**src/rtl/phy_tx_pkg.sv**
```systemverilog
// Shared constants for the serial PHY transmit lane: FSM encoding,
// default training/idle symbols and the scrambler LFSR definition.
package phy_tx_pkg;

    localparam logic [1:0] ST_RST    = 2'd0;
    localparam logic [1:0] ST_SYNC   = 2'd1;
    localparam logic [1:0] ST_ACTIVE = 2'd2;

    localparam logic [7:0] COM_DEF = 8'hBC;
    localparam logic [7:0] IDL_DEF = 8'h7C;

    localparam logic [15:0] LFSR_POLY = 16'hB400;
    localparam logic [15:0] LFSR_SEED = 16'hFFFF;

endpackage

```
**src/rtl/phy_tx_scrambler.sv**
```systemverilog
// Galois LFSR data scrambler. Data is XORed with the post-step LFSR value,
// so the first scrambled word already uses the seed advanced once.
module phy_tx_scrambler
    import phy_tx_pkg::*;
#(
    parameter int WIDTH = 8
) (
    input  logic             clk,
    input  logic             rst,
    input  logic             step,
    input  logic [WIDTH-1:0] din,
    output logic [WIDTH-1:0] dout,
    output logic [15:0]      lfsr
);

    logic [15:0] lfsr_next;

    always_comb begin
        lfsr_next = lfsr >> 1;
        if (lfsr[0]) lfsr_next = lfsr_next ^ LFSR_POLY;
    end

    always_ff @(posedge clk or posedge rst) begin
        if (rst)       lfsr <= LFSR_SEED;
        else if (step) lfsr <= lfsr_next;
    end

    assign dout = din ^ lfsr_next[WIDTH-1:0];

endmodule

```
**src/rtl/phy_tx_serial_lanes.sv**
```systemverilog
// Round-robin multi-channel serial transmitter: COM sync after reset, then
// per-channel word slots filled with IDLE when empty. Optional data
// scrambling is enabled by defining PHY_TX_SCRAMBLE_EN.
module phy_tx_serial_lanes
    import phy_tx_pkg::*;
#(
    parameter int                NUM_CH     = 4,
    parameter int                WIDTH      = 8,
    parameter int                SYNC_WORDS = 4,
    parameter logic [WIDTH-1:0]  COM_SYM    = WIDTH'(COM_DEF),
    parameter logic [WIDTH-1:0]  IDL_SYM    = WIDTH'(IDL_DEF),
    localparam int               CW         = $clog2(NUM_CH)
) (
    input  logic                    clk_32f,
    input  logic                    reset,
    input  logic [NUM_CH-1:0]       in_valid,
    input  logic [NUM_CH*WIDTH-1:0] in_data,
    output logic [NUM_CH-1:0]       in_ready,
    output logic                    data_out,
    output logic                    word_start,
    output logic                    active,
    output logic                    idle_out,
    output logic [CW-1:0]           ch_cur
);

    localparam int BCW = $clog2(WIDTH);
    localparam int SCW = $clog2(SYNC_WORDS + 1);

    logic [1:0]       state;
    logic [WIDTH-1:0] sreg;
    logic [BCW-1:0]   bit_cnt;
    logic [SCW-1:0]   sync_cnt;
    logic [CW-1:0]    ch_ptr;
    logic             idle_flag;

    logic             last_bit, data_load, com_load, slot_valid;
    logic [WIDTH-1:0] slot_data, scr_data, next_word;

    assign last_bit   = bit_cnt == BCW'(WIDTH - 1);
    // The first data slot is loaded while still in SYNC, on the edge after the last COM word.
    assign data_load  = last_bit && (state == ST_ACTIVE ||
                        (state == ST_SYNC && sync_cnt == SCW'(SYNC_WORDS)));
    assign com_load   = (state == ST_RST) || (state == ST_SYNC && last_bit && !data_load);
    assign slot_valid = in_valid[ch_ptr];
    assign slot_data  = in_data[ch_ptr*WIDTH +: WIDTH];

`ifdef PHY_TX_SCRAMBLE_EN
    logic [15:0] lfsr;

    phy_tx_scrambler #(.WIDTH(WIDTH)) u_scr (
        .clk  (clk_32f),
        .rst  (reset),
        .step (data_load),
        .din  (slot_data),
        .dout (scr_data),
        .lfsr (lfsr)
    );
`else
    assign scr_data = slot_data;
`endif

    assign next_word = slot_valid ? scr_data : IDL_SYM;

    always_comb begin
        in_ready = '0;
        if (data_load && slot_valid) in_ready[ch_ptr] = 1'b1;
    end

    always_ff @(posedge clk_32f or posedge reset) begin
        if (reset) begin
            state     <= ST_RST;
            sreg      <= '0;
            bit_cnt   <= '0;
            sync_cnt  <= '0;
            ch_ptr    <= '0;
            ch_cur    <= '0;
            idle_flag <= 1'b0;
        end else if (com_load) begin
            state     <= ST_SYNC;
            sreg      <= COM_SYM;
            bit_cnt   <= '0;
            sync_cnt  <= sync_cnt + 1'b1;
            idle_flag <= 1'b0;
        end else if (data_load) begin
            state     <= ST_ACTIVE;
            sreg      <= next_word;
            bit_cnt   <= '0;
            idle_flag <= !slot_valid;
            ch_cur    <= ch_ptr;
            ch_ptr    <= (ch_ptr == CW'(NUM_CH - 1)) ? '0 : ch_ptr + 1'b1;
        end else begin
            sreg      <= sreg << 1;
            bit_cnt   <= bit_cnt + 1'b1;
        end
    end

    assign data_out   = sreg[WIDTH-1];
    assign word_start = (state != ST_RST) && (bit_cnt == '0);
    assign active     = state == ST_ACTIVE;
    assign idle_out   = idle_flag;

endmodule

```
**config.mk**
```make
export PLATFORM = asap7
export DESIGN_NAME = phy_tx_serial_lanes
export DESIGN_NICKNAME = d
export VERILOG_FILES = /design/src/rtl/phy_tx_pkg.sv /design/src/rtl/phy_tx_scrambler.sv /design/src/rtl/phy_tx_serial_lanes.sv
export SDC_FILE = /design/constraint.sdc
export NUM_CORES = 1
export LEC_CHECK = 0
export ABC_AREA = 1
export BUFFER_PORTS_ARGS = -buffer_cell BUFx2_ASAP7_75t_R
export CORE_MARGIN = 1.2
export CORE_UTILIZATION = 50
export CORNER = BC
export CTS_CLUSTER_SIZE = 10
export DETAILED_ROUTE_END_ITERATION = 8
export GPL_ROUTABILITY_DRIVEN = 0
export GPL_TIMING_DRIVEN = 1
export HOLD_SLACK_MARGIN = 6.0
export PLACE_DENSITY = 0.84
export SLEW_MARGIN = 25
export SYNTH_ARGS = -nofsm -noshare
export SYNTH_HDL_FRONTEND = slang
export SYNTH_SLANG_ARGS = --single-unit
```
**constraint.sdc**
```tcl
# times in ps, capacitances in fF
create_clock -name clk_32f -period 190 [get_ports clk_32f]
set_input_delay 19 -clock clk_32f [delete_from_list [all_inputs] [get_ports clk_32f]]
set_output_delay 19 -clock clk_32f [all_outputs]
set_load 1 [all_outputs]
```
==> summary.md, run 1 <==
| Metric | Value |
|---|---|
| Status | `finished with violations` |
| Failing checks | `negative setup slack` |
| DP Worst Slack | `slightly below 7 ps` |
| Initial drt markers | `23` |
| Setup Skew | `2.53 ps` |
| Final hold violations | `0` |
| Setup violators final | `4` |
| Max cap viols | `0` |
| Vias/cell | `between 5 and 6` |
| Congestion Overflow GR | `0` |
| Critical Path RT | `between 150 and 200 ps` |
| DR pass1 iterations | `2` |
| DP Area | `between 30 and 40 um^2` |
| FF/Latch Area | `around 8 um^2` |
| Buffers on Ports | `47` |
| Core Area | `about 47 um^2` |
| Worst-path clk slew | `about 26 ps` |
| CTS tree | `done` |
| Diodes inserted | `0` |
| Reg-to-reg setup timing slack | `around 1.8 ps` |
| Final wirelength | `around 470 um` |
| Remaining antenna violation count | `0` |
| Post-synthesis async set-or-reset flop share | `between 90% and 100%` |
| Slew of the pin with the lowest slew margin | `131 ps` |
| First-pass GRT wire length | `roughly 820 um` |
| Register area share after synthesis | `between 30% and 40%` |
| Area of the multi-input gates | `approximately 15 um^2` |
| Area share of fa/ha/maj cells after synthesis | `0%` |
| RSZ-0062 raised after global routing | `true` |
| Critical-path cell list | `BUFx6f -> BUFx6f -> NOR2x2 -> OAI21x1 -> NAND2x2 -> AND3x2 -> BUFx3` |
| Compound-Gate Fraction of Synth Area | `between 15 and 20%` |
| Number of global-route vias before repair | `between 1,500 and 2,000` |
| GRT Overall Usage | `between 7 and 8%` |
| Clock Sinks | `21` |
| Final std cells w/o fill | `340` |
| Nets | `329` |
| Max Fclk | `around 4.8 GHz` |
| Rows | `25` |
| DRC Markers | `0` |
| Share of layout cells above drive strength 1 | `roughly two fifths` |
| Arrival time worst endpoint | `between 150 and 200 ps` |
| Mapped cell area | `~25 um^2` |
| CP max stage cell | `DFFASRHQNx1` |
| Largest net degree at the start of global routing | `22` |
| Max FO, Critical Path | `5` |
| Crit path kind | `reg -> out` |
| CTS Buffer Depth | `2` |
| Yosys Warn Count | `1` |
| Htree depth | `1` |
| Dpl hpwl | `between 300 and 400 um` |
| Peak supply drop | `0.00217 V` |
| DR WL/cell | `between 1 and 1.5 um` |
| CTS Buf Count | `3` |
| Die extent in x | `~9.4 um` |
| Mapped Cells | `~200` |
| Setup ws final | `-17.8 ps` |
| Nature of the critical path endpoint | `primary output` |
| Clk Tree Root Cell | `BUFx2` |
| Pleak | `~21 nW` |
| Avg Inst Size Synth | `between 0.1 and 0.15 um^2` |
| Post-synthesis simple-gate area fraction | `between 30% and 40%` |
| Num ports | `48` |
| Hold crit path type | `in -> reg` |
| Critical path startpoint | `ch_ptr[0]` |
| Placed insts | `approximately 320` |
| Distinct cells, synth | `27` |
| Min-Delay Startpoint | `in_data[16]` |
| Slowest Stage Delay on Critical Path | `50 ps` |
| Cell mode on critical path | `BUFx6f` |
| Syn-to-layout area delta | `33.9%` |
| Die area | `approximately 90 um^2` |
| Initial Utilization | `52.8%` |
| Die height | `approximately 9.4 um` |
| Period Utilization, post-route | `109%` |
| Clock Latency Late Sink | `~35 ps` |
| DR vias | `approximately 1,900` |
| Crit path launch type | `flop` |
| Xor/xnor cell area share of the yosys netlist | `2.00%` |
| Dominant synthesized flop cell | `DFFASRHQNx1` |
| Fill cells | `between 200 and 250` |
| Post-layout min period | `208 ps` |
| Worst r2r src | `ch_ptr[0]` |
| Largest family of logic cells by synthesized area | `simple AND/OR/NAND/NOR gates` |
| PwrDens | `~7900 nW/um^2` |
| Slew HR | `around three fifths` |
| Fin area | `~33 um^2` |
| FF+latch count, synth | `21` |
| Max-slew violations | `0` |
| Total power | `around 0.00026 W` |
-- stage by stage --
step	hold slack (ps)	setup TNS, ps	util (%)
2_1_floorplan	23.4	0	-
3_3_place_gp	37.3	0	65.4
3_5_place_dp	38.4	0	65.4
4_1_cts	6.78	-59.0	69.4
5_1_grt	6.22	-103	70.7
6_report	7.42	-68.8	70.7
-- registers in the layout (all words and copies together) (netlist names) --
register,flops
sync_cnt,3
bit_cnt,3
sreg,8
idle_out,1
ch_ptr,2
state,2
ch_cur,2
-- repair_timing --
item | CTS | global route
resized for setup | 7 | 9
endpoints found under the setup margin | 4 | 8
cloned | 1 | 0
endpoints found under the hold margin | 1 | 0
hold buffers | 1 | 0
pin swaps | 4 | 2
setup buffers | 12 | 3
-- layer usage --
metal / track usage, % / vias up / part of all wire [%] / wire length (um)
M4: 3.45 / 23 / 12 / 55
M3: 14.2 / 98 / 49 / 233
M5: 2.10 / 0 / 3.8 / 18
M2: 14.6 / 971 / 35 / 165
M7: 0 / - / 0 / 0
M6: 0 / 0 / 0 / 0
M1: - / 771 / - / -
-- cell usage in the layout, fill, tap and decap left out, types with 4 or more instances in the layout --
cell / netlist / routed
AND2x2: 4 / 4
AO21x1: 10 / 10
AOI21x1: 15 / 15
BUFx2: 1 / 49
BUFx3: 1 / 24
BUFx6f: 3 / 7
DFFASRHQNx1: 21 / 21
INVx1: 24 / 23
NAND2x1: 52 / 48
NAND2x2: 10 / 14
NOR2x1: 17 / 15
NOR2x2: 4 / 6
OAI21x1: 17 / 17
TIEHIx1: 1 / 21
-- worst paths after layout --
path                                to  cells past startpoint
max                        in_ready[3]                      7
min                            sreg[0]                      4
min reg2reg                  ch_cur[0]                      1
max in group asynchronous      sreg[6]                      2
min in group asynchronous    ch_cur[0]                      2
max reg2reg                    sreg[7]                      8
-- kinds of logic (layout without fill, tap and decap cells) --
family / Yosys count / count (layout)
AOI/OAI and AO/OA: 45 / 45
xor gates and xnor gates: 3 / 3
buffers and inverters: 34 / 107
DFF: 21 / 21
other: 1 / 21
and+or+nand+nor: 93 / 93
-- report_power, final --
group	switching (W)	total [W]	internal [W]	leakage, nW
logic	0.0000298	0.0000569	0.0000271	18.5
registers	0.00000106	0.000125	0.000124	2.44
clock network	0.0000506	0.0000788	0.0000282	0.174
total	0.0000814	0.000261	0.000180	21.1
-- synthesized netlist by cell type (2+ instances only) --
master	number	area share, %
NAND2x1	52	18
OAI21x1	17	8.0
AO21x1	10	3.5
NOR2x2	4	2.4
AND2x2	4	1.4
OA21x2	2	0.82
BUFx6f	3	1.8
AOI21x1	15	7.1
AND3x2	3	1.2
NOR2x1	17	6.0
INVx2	2	0.47
INVx1	24	4.2
DFFASRHQNx1	21	32
NAND2x2	10	5.9
-- cell type report --
class                      instances  area share, %
tie                               21           2.76
multi-input combinational        141           45.0
timing repair buffer              76           19.3
sequential                        21           24.0
clock buffer                       4          0.878
inverter                          27           3.77
tap                               50           4.39
-- critical path, delay by kind of cell (launching register included) --
family / cells / cell delay, ps
AOI/OAI and AO/OA: 1 / 10
and+or+nand+nor: 3 / 45
DFF: 1 / 50
buffers and inverters: 3 / 47
Power figures use the tool's default switching activity.
==> run 2, diff against run 1 <==
--- a/config.mk
+++ b/config.mk
@@ -8,14 +8,14 @@
 export ABC_AREA = 1
 export BUFFER_PORTS_ARGS = -buffer_cell BUFx2_ASAP7_75t_R
 export CORE_MARGIN = 1.2
-export CORE_UTILIZATION = 50
+export CORE_UTILIZATION = 30
 export CORNER = BC
 export CTS_CLUSTER_SIZE = 10
 export DETAILED_ROUTE_END_ITERATION = 8
 export GPL_ROUTABILITY_DRIVEN = 0
 export GPL_TIMING_DRIVEN = 1
 export HOLD_SLACK_MARGIN = 6.0
-export PLACE_DENSITY = 0.84
+export PLACE_DENSITY = 0.59
 export SLEW_MARGIN = 25
 export SYNTH_ARGS = -nofsm -noshare
 export SYNTH_HDL_FRONTEND = slang
==> run 2 against run 1 <==
Sequential share of layout area down 0.91 points. Count of clock-buffer cells in the layout unchanged. Core utilization down 28 points. Critical endpoint unchanged. The run still ends with negative setup slack unresolved.
==> summary.md, run 2 (same netlist as run 1, synthesis figures left out) <==
| Metric | Value |
|---|---|
| Status | `finished with violations` |
| Failing checks | `negative setup slack` |
| Max-slew violations | `0` |
| DRC Markers | `0` |
| Critical Path RT | `between 150 and 200 ps` |
| Vias/cell | `approximately 5.1` |
| Dpl hpwl | `about 400 um` |
| First-pass GRT wire length | `832 um` |
| Peak supply drop | `~0.0028 V` |
| Crit path launch type | `flop` |
| Most frequent cells in the layout | `NAND2x1 (48), BUFx2 (48), BUFx3 (33)` |
| Max cap viols | `0` |
| DP Worst Slack | `0.846 ps` |
| Syn-to-layout area delta | `39.2%` |
| Die height | `between 10 and 15 um` |
| Pleak | `~23 nW` |
| Share of layout cells above drive strength 1 | `41.5%` |
| Largest net degree at the start of global routing | `22` |
| Clk Tree Root Cell | `BUFx2` |
| Final wirelength | `476 um` |
| Remaining antenna violation count | `0` |
| Post-layout min period | `~200 ps` |
| Final hold violations | `0` |
| Biggest register | `sreg` |
| DR pass1 iterations | `2` |
| Clock Sinks | `21` |
| Diodes inserted | `0` |
| Worst-path clk slew | `between 20 and 30 ps` |
| Clock Latency Late Sink | `about 35 ps` |
| RSZ-0062 raised after global routing | `true` |
| DR vias | `~1,900` |
| CTS tree | `done` |
| Rows | `33` |
| Slew HR | `just under 60%` |
| PwrDens | `about 7500 nW/um^2` |
| Fin area | `approximately 35 um^2` |
| Setup violators final | `4` |
| Fill cells | `about 450` |
| Top Registers | `sreg (8), bit_cnt (3), sync_cnt (3)` |
| Arrival time worst endpoint | `about 180 ps` |
| Number of global-route vias before repair | `between 1,500 and 2,000` |
| Max Fclk | `between 4 and 5 GHz` |
| Max FO, Critical Path | `14` |
| CTS Buffer Depth | `2` |
| DP Area | `about 32 um^2` |
| Period Utilization, post-route | `106%` |
| Htree depth | `1` |
| Fin util | `43.0%` |
| Slew of the pin with the lowest slew margin | `about 130 ps` |
| Buffers on Ports | `47` |
| Die area | `~130 um^2` |
| DR WL/cell | `about 1.3 um` |
| GRT Overall Usage | `roughly 4.7%` |
| Max reg flops | `8` |
| Initial Utilization | `30.9%` |
| CTS Buf Count | `3` |
| Initial drt markers | `29` |
| Num ports | `48` |
| Nature of the critical path endpoint | `primary output` |
| Die extent in x | `between 10 and 15 um` |
| Crit path kind | `reg -> out` |
| Setup Skew | `2.62 ps` |
| Core Area | `80.4 um^2` |
| Congestion Overflow GR | `0` |
| Nets | `between 300 and 400` |
| Setup ws final | `-11.5 ps` |
| Hold crit path type | `in -> async` |
## run 2: cell types whose count changed in the layout (fill, tap and decap cells not counted), sizes merged
cell / previous run / this run
BUF: 80 / 89
## run 2: timing repair
item,CTS,global route
hold endpoints to repair,1,0
hold buffers,2,0
setup buffers,15,4
resized for setup,11,14
pin swaps,7,14
setup endpoints to repair,7,14
## run 2: area by class of cell
cell class | instances | area, um^2 | share of cell area [%]
tie cells | 21 | 0.919 | 2.66
well taps | 66 | 1.92 | 5.57
clock buffers | 4 | 0.292 | 0.844
repair buffers | 85 | 7.20 | 20.9
inverters | 27 | 1.30 | 3.76
flip-flops and latches | 21 | 7.96 | 23.0
multi-input cells | 141 | 14.9 | 43.3
## run 2: report_power, final
| part | internal, W | switching (W) | total [W] | leakage, nW |
|---|---|---|---|---|
| Clock | 0.0000283 | 0.0000516 | 0.0000798 | 0.174 |
| Combinational | 0.0000261 | 0.0000288 | 0.0000549 | 20.1 |
| Sequential | 0.000124 | 0.00000103 | 0.000125 | 2.44 |
## run 2: final timing paths
check,start,end,slack (ps),cells after the start
min in group clk_32f,in_data[0],sreg[0],18,5
worst max register to register,sync_cnt[1],sreg[6],5,9
worst max-delay path,ch_ptr[0],in_ready[3],-12,5
worst min register to register,ch_cur[1],ch_cur[1],38,1
worst min-delay path,reset,sync_cnt[1],11,2
max in group asynchronous,reset,sreg[7],157,2
## run 2: per-layer routing
| layer | part of all wire (%) | track usage, % | wire [um] |
|---|---|---|---|
| M3 | 49 | 9.68 | 232 |
| M2 | 38 | 9.13 | 181 |
| M5 | 4.0 | 1.30 | 19 |
| M7 | 0 | 0 | 0 |
| M6 | 0 | 0 | 0 |
| M4 | 8.8 | 2.60 | 42 |
## run 2: worst max-delay path: stages, from the launching register on
cell	delay [ps]
DFFASRHQNx1	46
BUFx6f	20
BUFx4f	23
NOR2x1	16
AND3x2	23
BUFx3	13
## run 2: stage by stage
step                      TNS, ps  std cells  total power (W)  hold slack [ps]
after floorplan                 0        217         0.000159             23.4
after global placement          0        340         0.000182             37.1
after detailed placement        0        340         0.000182             37.2
after CTS                   -48.6        361         0.000261             12.4
after global routing        -88.3        365         0.000270             12.8
final                       -42.6        365         0.000260             10.9
==> run 3, diff against run 2 <==
--- a/config.mk
+++ b/config.mk
@@ -5,7 +5,6 @@
 export SDC_FILE = /design/constraint.sdc
 export NUM_CORES = 1
 export LEC_CHECK = 0
-export ABC_AREA = 1
 export BUFFER_PORTS_ARGS = -buffer_cell BUFx2_ASAP7_75t_R
 export CORE_MARGIN = 1.2
 export CORE_UTILIZATION = 30
@@ -15,7 +14,7 @@
 export GPL_ROUTABILITY_DRIVEN = 0
 export GPL_TIMING_DRIVEN = 1
 export HOLD_SLACK_MARGIN = 6.0
-export PLACE_DENSITY = 0.59
+export PLACE_DENSITY = 0.6
 export SLEW_MARGIN = 25
 export SYNTH_ARGS = -nofsm -noshare
 export SYNTH_HDL_FRONTEND = slang
==> run 3 against run 2 <==
First-iteration DRC count is 100% higher. Global-route usage about the same. Sequential power is essentially flat. Highest routed layer unchanged. The flow still finishes with violations (negative setup slack). Fmax fell by 4.0%. Final cell count is 16% lower. Wire length decreased by 7.4%. Register-to-register slack worse by 2 ps.
==> summary.md, run 3 <==
| Metric | Value |
|---|---|
| DR pass1 iterations | `2` |
| M3 routed WL | `199 um` |
| Failing checks | `negative setup slack` |
| DRC Markers | `0` |
| Clock Latency Late Sink | `approximately 35 ps` |
| Logic pwr share | `19.4%` |
| Num ports | `48` |
| Crit path kind | `reg -> out` |
| Setup violators final | `4` |
| FF+latch count, synth | `21` |
| Final wirelength | `around 440 um` |
| Setup ws final | `-19.9 ps` |
| Congestion Overflow GR | `0` |
| Die area | `~120 um^2` |
| WHS | `between 10 and 15 ps` |
| Critical Path RT | `approximately 170 ps` |
| Fin Setup TNS | `-76.6 ps` |
| Synth area leader | `DFFASRHQNx1` |
| CTS Buf Count | `3` |
| Largest net degree at the start of global routing | `29` |
| Setup Skew | `between 3 and 4 ps` |
| Max-slew violations | `0` |
| Mapped cell area | `21.8 um^2` |
| Rows | `31` |
| Mapped Cells | `about 160` |
| Register area share after synthesis | `approximately 37%` |
| Max FO, Critical Path | `7` |
| Slew HR | `between 50% and 60%` |
| Core Area | `71.0 um^2` |
| GRT Overall Usage | `between 4 and 5%` |
| Clock power share | `between 30% and 40%` |
| Dominant synthesized flop cell | `DFFASRHQNx1` |
| Vias/cell | `5.46` |
| Buffers on Ports | `47` |
| Top area cells in the synthesized netlist | `DFFASRHQNx1 (37%), OA211x2 (10%), NAND2x1 (8.8%), INVx1 (5.6%), OA31x2 (5.0%)` |
| Initial Utilization | `a little under a third` |
| CTS Buffer Depth | `2` |
| Crit path launch type | `flop` |
| Peak supply drop | `roughly 0.0026 V` |
| Post-layout min period | `210 ps` |
| Pint | `0.000179 W` |
| Sw Share | `29.6%` |
| Htree depth | `1` |
| Max cap viols | `0` |
| Dpl hpwl | `357 um` |
| Worst-path clk slew | `~26 ps` |
| Clk Tree Root Cell | `BUFx2` |
| Synth cell count leaders | `INVx1 (28), NAND2x1 (22), DFFASRHQNx1 (21), OA211x2 (19), NOR2x1 (10)` |
| Max reg flops | `8` |
| Pleak | `about 17 nW` |
| Most frequent cell after synthesis | `INVx1` |
| DR vias | `around 1,700` |
| Share of layout cells above drive strength 1 | `49.0%` |
| Top Registers | `sreg (8), bit_cnt (3), sync_cnt (3)` |
| Top cell type's share of synthesized area | `36.5%` |
| Commonest non-fill, non-tap cell in the layout | `BUFx2` |
| Avg Inst Size Synth | `around 0.13 um^2` |
| Period Utilization, post-route | `110%` |
| Biggest register | `sreg` |
| Hold crit path type | `in -> async` |
| Distinct cells, synth | `30` |
| Highest Signal Layer | `M5` |
| P_sw | `between 0.00007 and 0.00008 W` |
| Syn-to-layout area delta | `36.5%` |
| Die extent in x | `approximately 11 um` |
| Initial drt markers | `between 50 and 60` |
| Post-synthesis async set-or-reset flop share | `100%` |
| Yosys Warn Count | `1` |
| PwrDens | `around 8500 nW/um^2` |
| Status | `finished with violations` |
| Nature of the critical path endpoint | `primary output` |
| DRT M2 WL | `around 170 um` |
| Nets | `284` |
| Final hold violations | `0` |
| Number of global-route vias before repair | `1,622` |
| CTS tree | `done` |
| First-pass GRT wire length | `between 700 and 800 um` |
| Die height | `~11 um` |
| Arrival time worst endpoint | `about 190 ps` |
| Part of the power in registers | `about half` |
| Diodes inserted | `0` |
| Max Fclk | `~4.8 GHz` |
| Most frequent cells in the layout | `BUFx2 (46), INVx1 (26), BUFx3 (22)` |
| Remaining antenna violation count | `0` |
| DR WL/cell | `around 1.4 um` |
| M4 WL post-DR | `57 um` |
| Clock Sinks | `21` |
| Slew of the pin with the lowest slew margin | `~130 ps` |
| RSZ-0062 raised after global routing | `true` |
==> run 3: changes by cell type after synthesis, moves of 4 or more <==
cell	change
NAND2x1	-30
OA211x2	+19
OAI21x1	-13
AOI21x1	-11
NAND2x2	-10
NOR2x1	-7
AND4x1	+6
AO21x1	-6
BUFx2	+5
OA31x2	+5
INVx1	+4
NOR2x2	-4
==> run 3: final cells by class <==
type	count	area [um^2]
Multi-Input combinational cell	104	12.1
Tie cell	21	0.919
Sequential cell	21	7.96
Fill cell	378	41.2
Clock buffer	4	0.292
Timing Repair Buffer	67	5.42
Inverter	28	1.25
Tap cell	62	1.81
==> run 3: what timing repair did <==
| action | CTS | global route |
|---|---|---|
| pin swaps | 3 | 3 |
| hold buffers | 0 | 0 |
| hold endpoints to repair | 0 | 0 |
| setup buffers | 8 | 1 |
| setup endpoints to repair | 4 | 4 |
| resized for setup | 8 | 6 |
==> run 3: critical path, cell delays in order, from the launching register on <==
cell,delay [ps]
DFFASRHQNx1,45
BUFx6f,17
NAND2x2,6
OA211x2,27
AOI21x1,20
AND4x1,26
BUFx3,13
==> run 3: cell families after synthesis <==
kind of cell,Yosys count,synth area share [%]
XOR/XNOR,5,3.68
buffers and inverters,38,9.50
adder cells (fa/ha/maj),1,0.602
AO/OA/AOI/OAI,44,26.7
AND/OR/NAND/NOR,54,22.8
other,1,0.201
flip-flops,21,36.5
==> run 3: final timing paths <==
check / start / to / slack (ps) / depth (start not counted)
worst min-delay path: reset / ch_ptr[1] / 11 / 2
max in group asynchronous: reset / sreg[2] / 157 / 2
worst max register to register: bit_cnt[2] / sync_cnt[2] / 4 / 4
min in group clk_32f: in_data[8] / sreg[0] / 17 / 5
worst min register to register: ch_cur[0] / ch_cur[0] / 40 / 1
worst max-delay path: ch_ptr[0] / in_ready[2] / -20 / 6
==> run 3: power groups by stage <==
stage	Sequential [W]	Combinational, W	Clock (W)
after floorplan	0.000130	0.0000268	0
after global placement	0.000130	0.0000479	0
final	0.000126	0.0000493	0.0000786
after global routing	0.000127	0.0000527	0.0000853
after CTS	0.000126	0.0000495	0.0000802
after detailed placement	0.000130	0.0000483	0
==> run 3: metal layers <==
metal	track usage, %	vias up
M3	8.58	76
M6	0	0
M4	3.01	17
M5	1.75	0
M7	0	-
M2	9.64	893
M1	-	689
==> run 3: metrics by stage <==
stage / instance area [um^2] / utilization, % / std cells / total power, W / setup WS, ps
detailed placement: 28.1 / 39.7 / 294 / 0.000178 / 13.7
floorplan: 22.7 / - / 184 / 0.000157 / -0.173
CTS: 29.3 / 41.3 / 306 / 0.000256 / -19.0
global route: 29.7 / 41.9 / 307 / 0.000265 / -26.9
global placement: 28.1 / 39.7 / 294 / 0.000178 / 13.8
finish: 29.7 / 41.9 / 307 / 0.000254 / -19.9
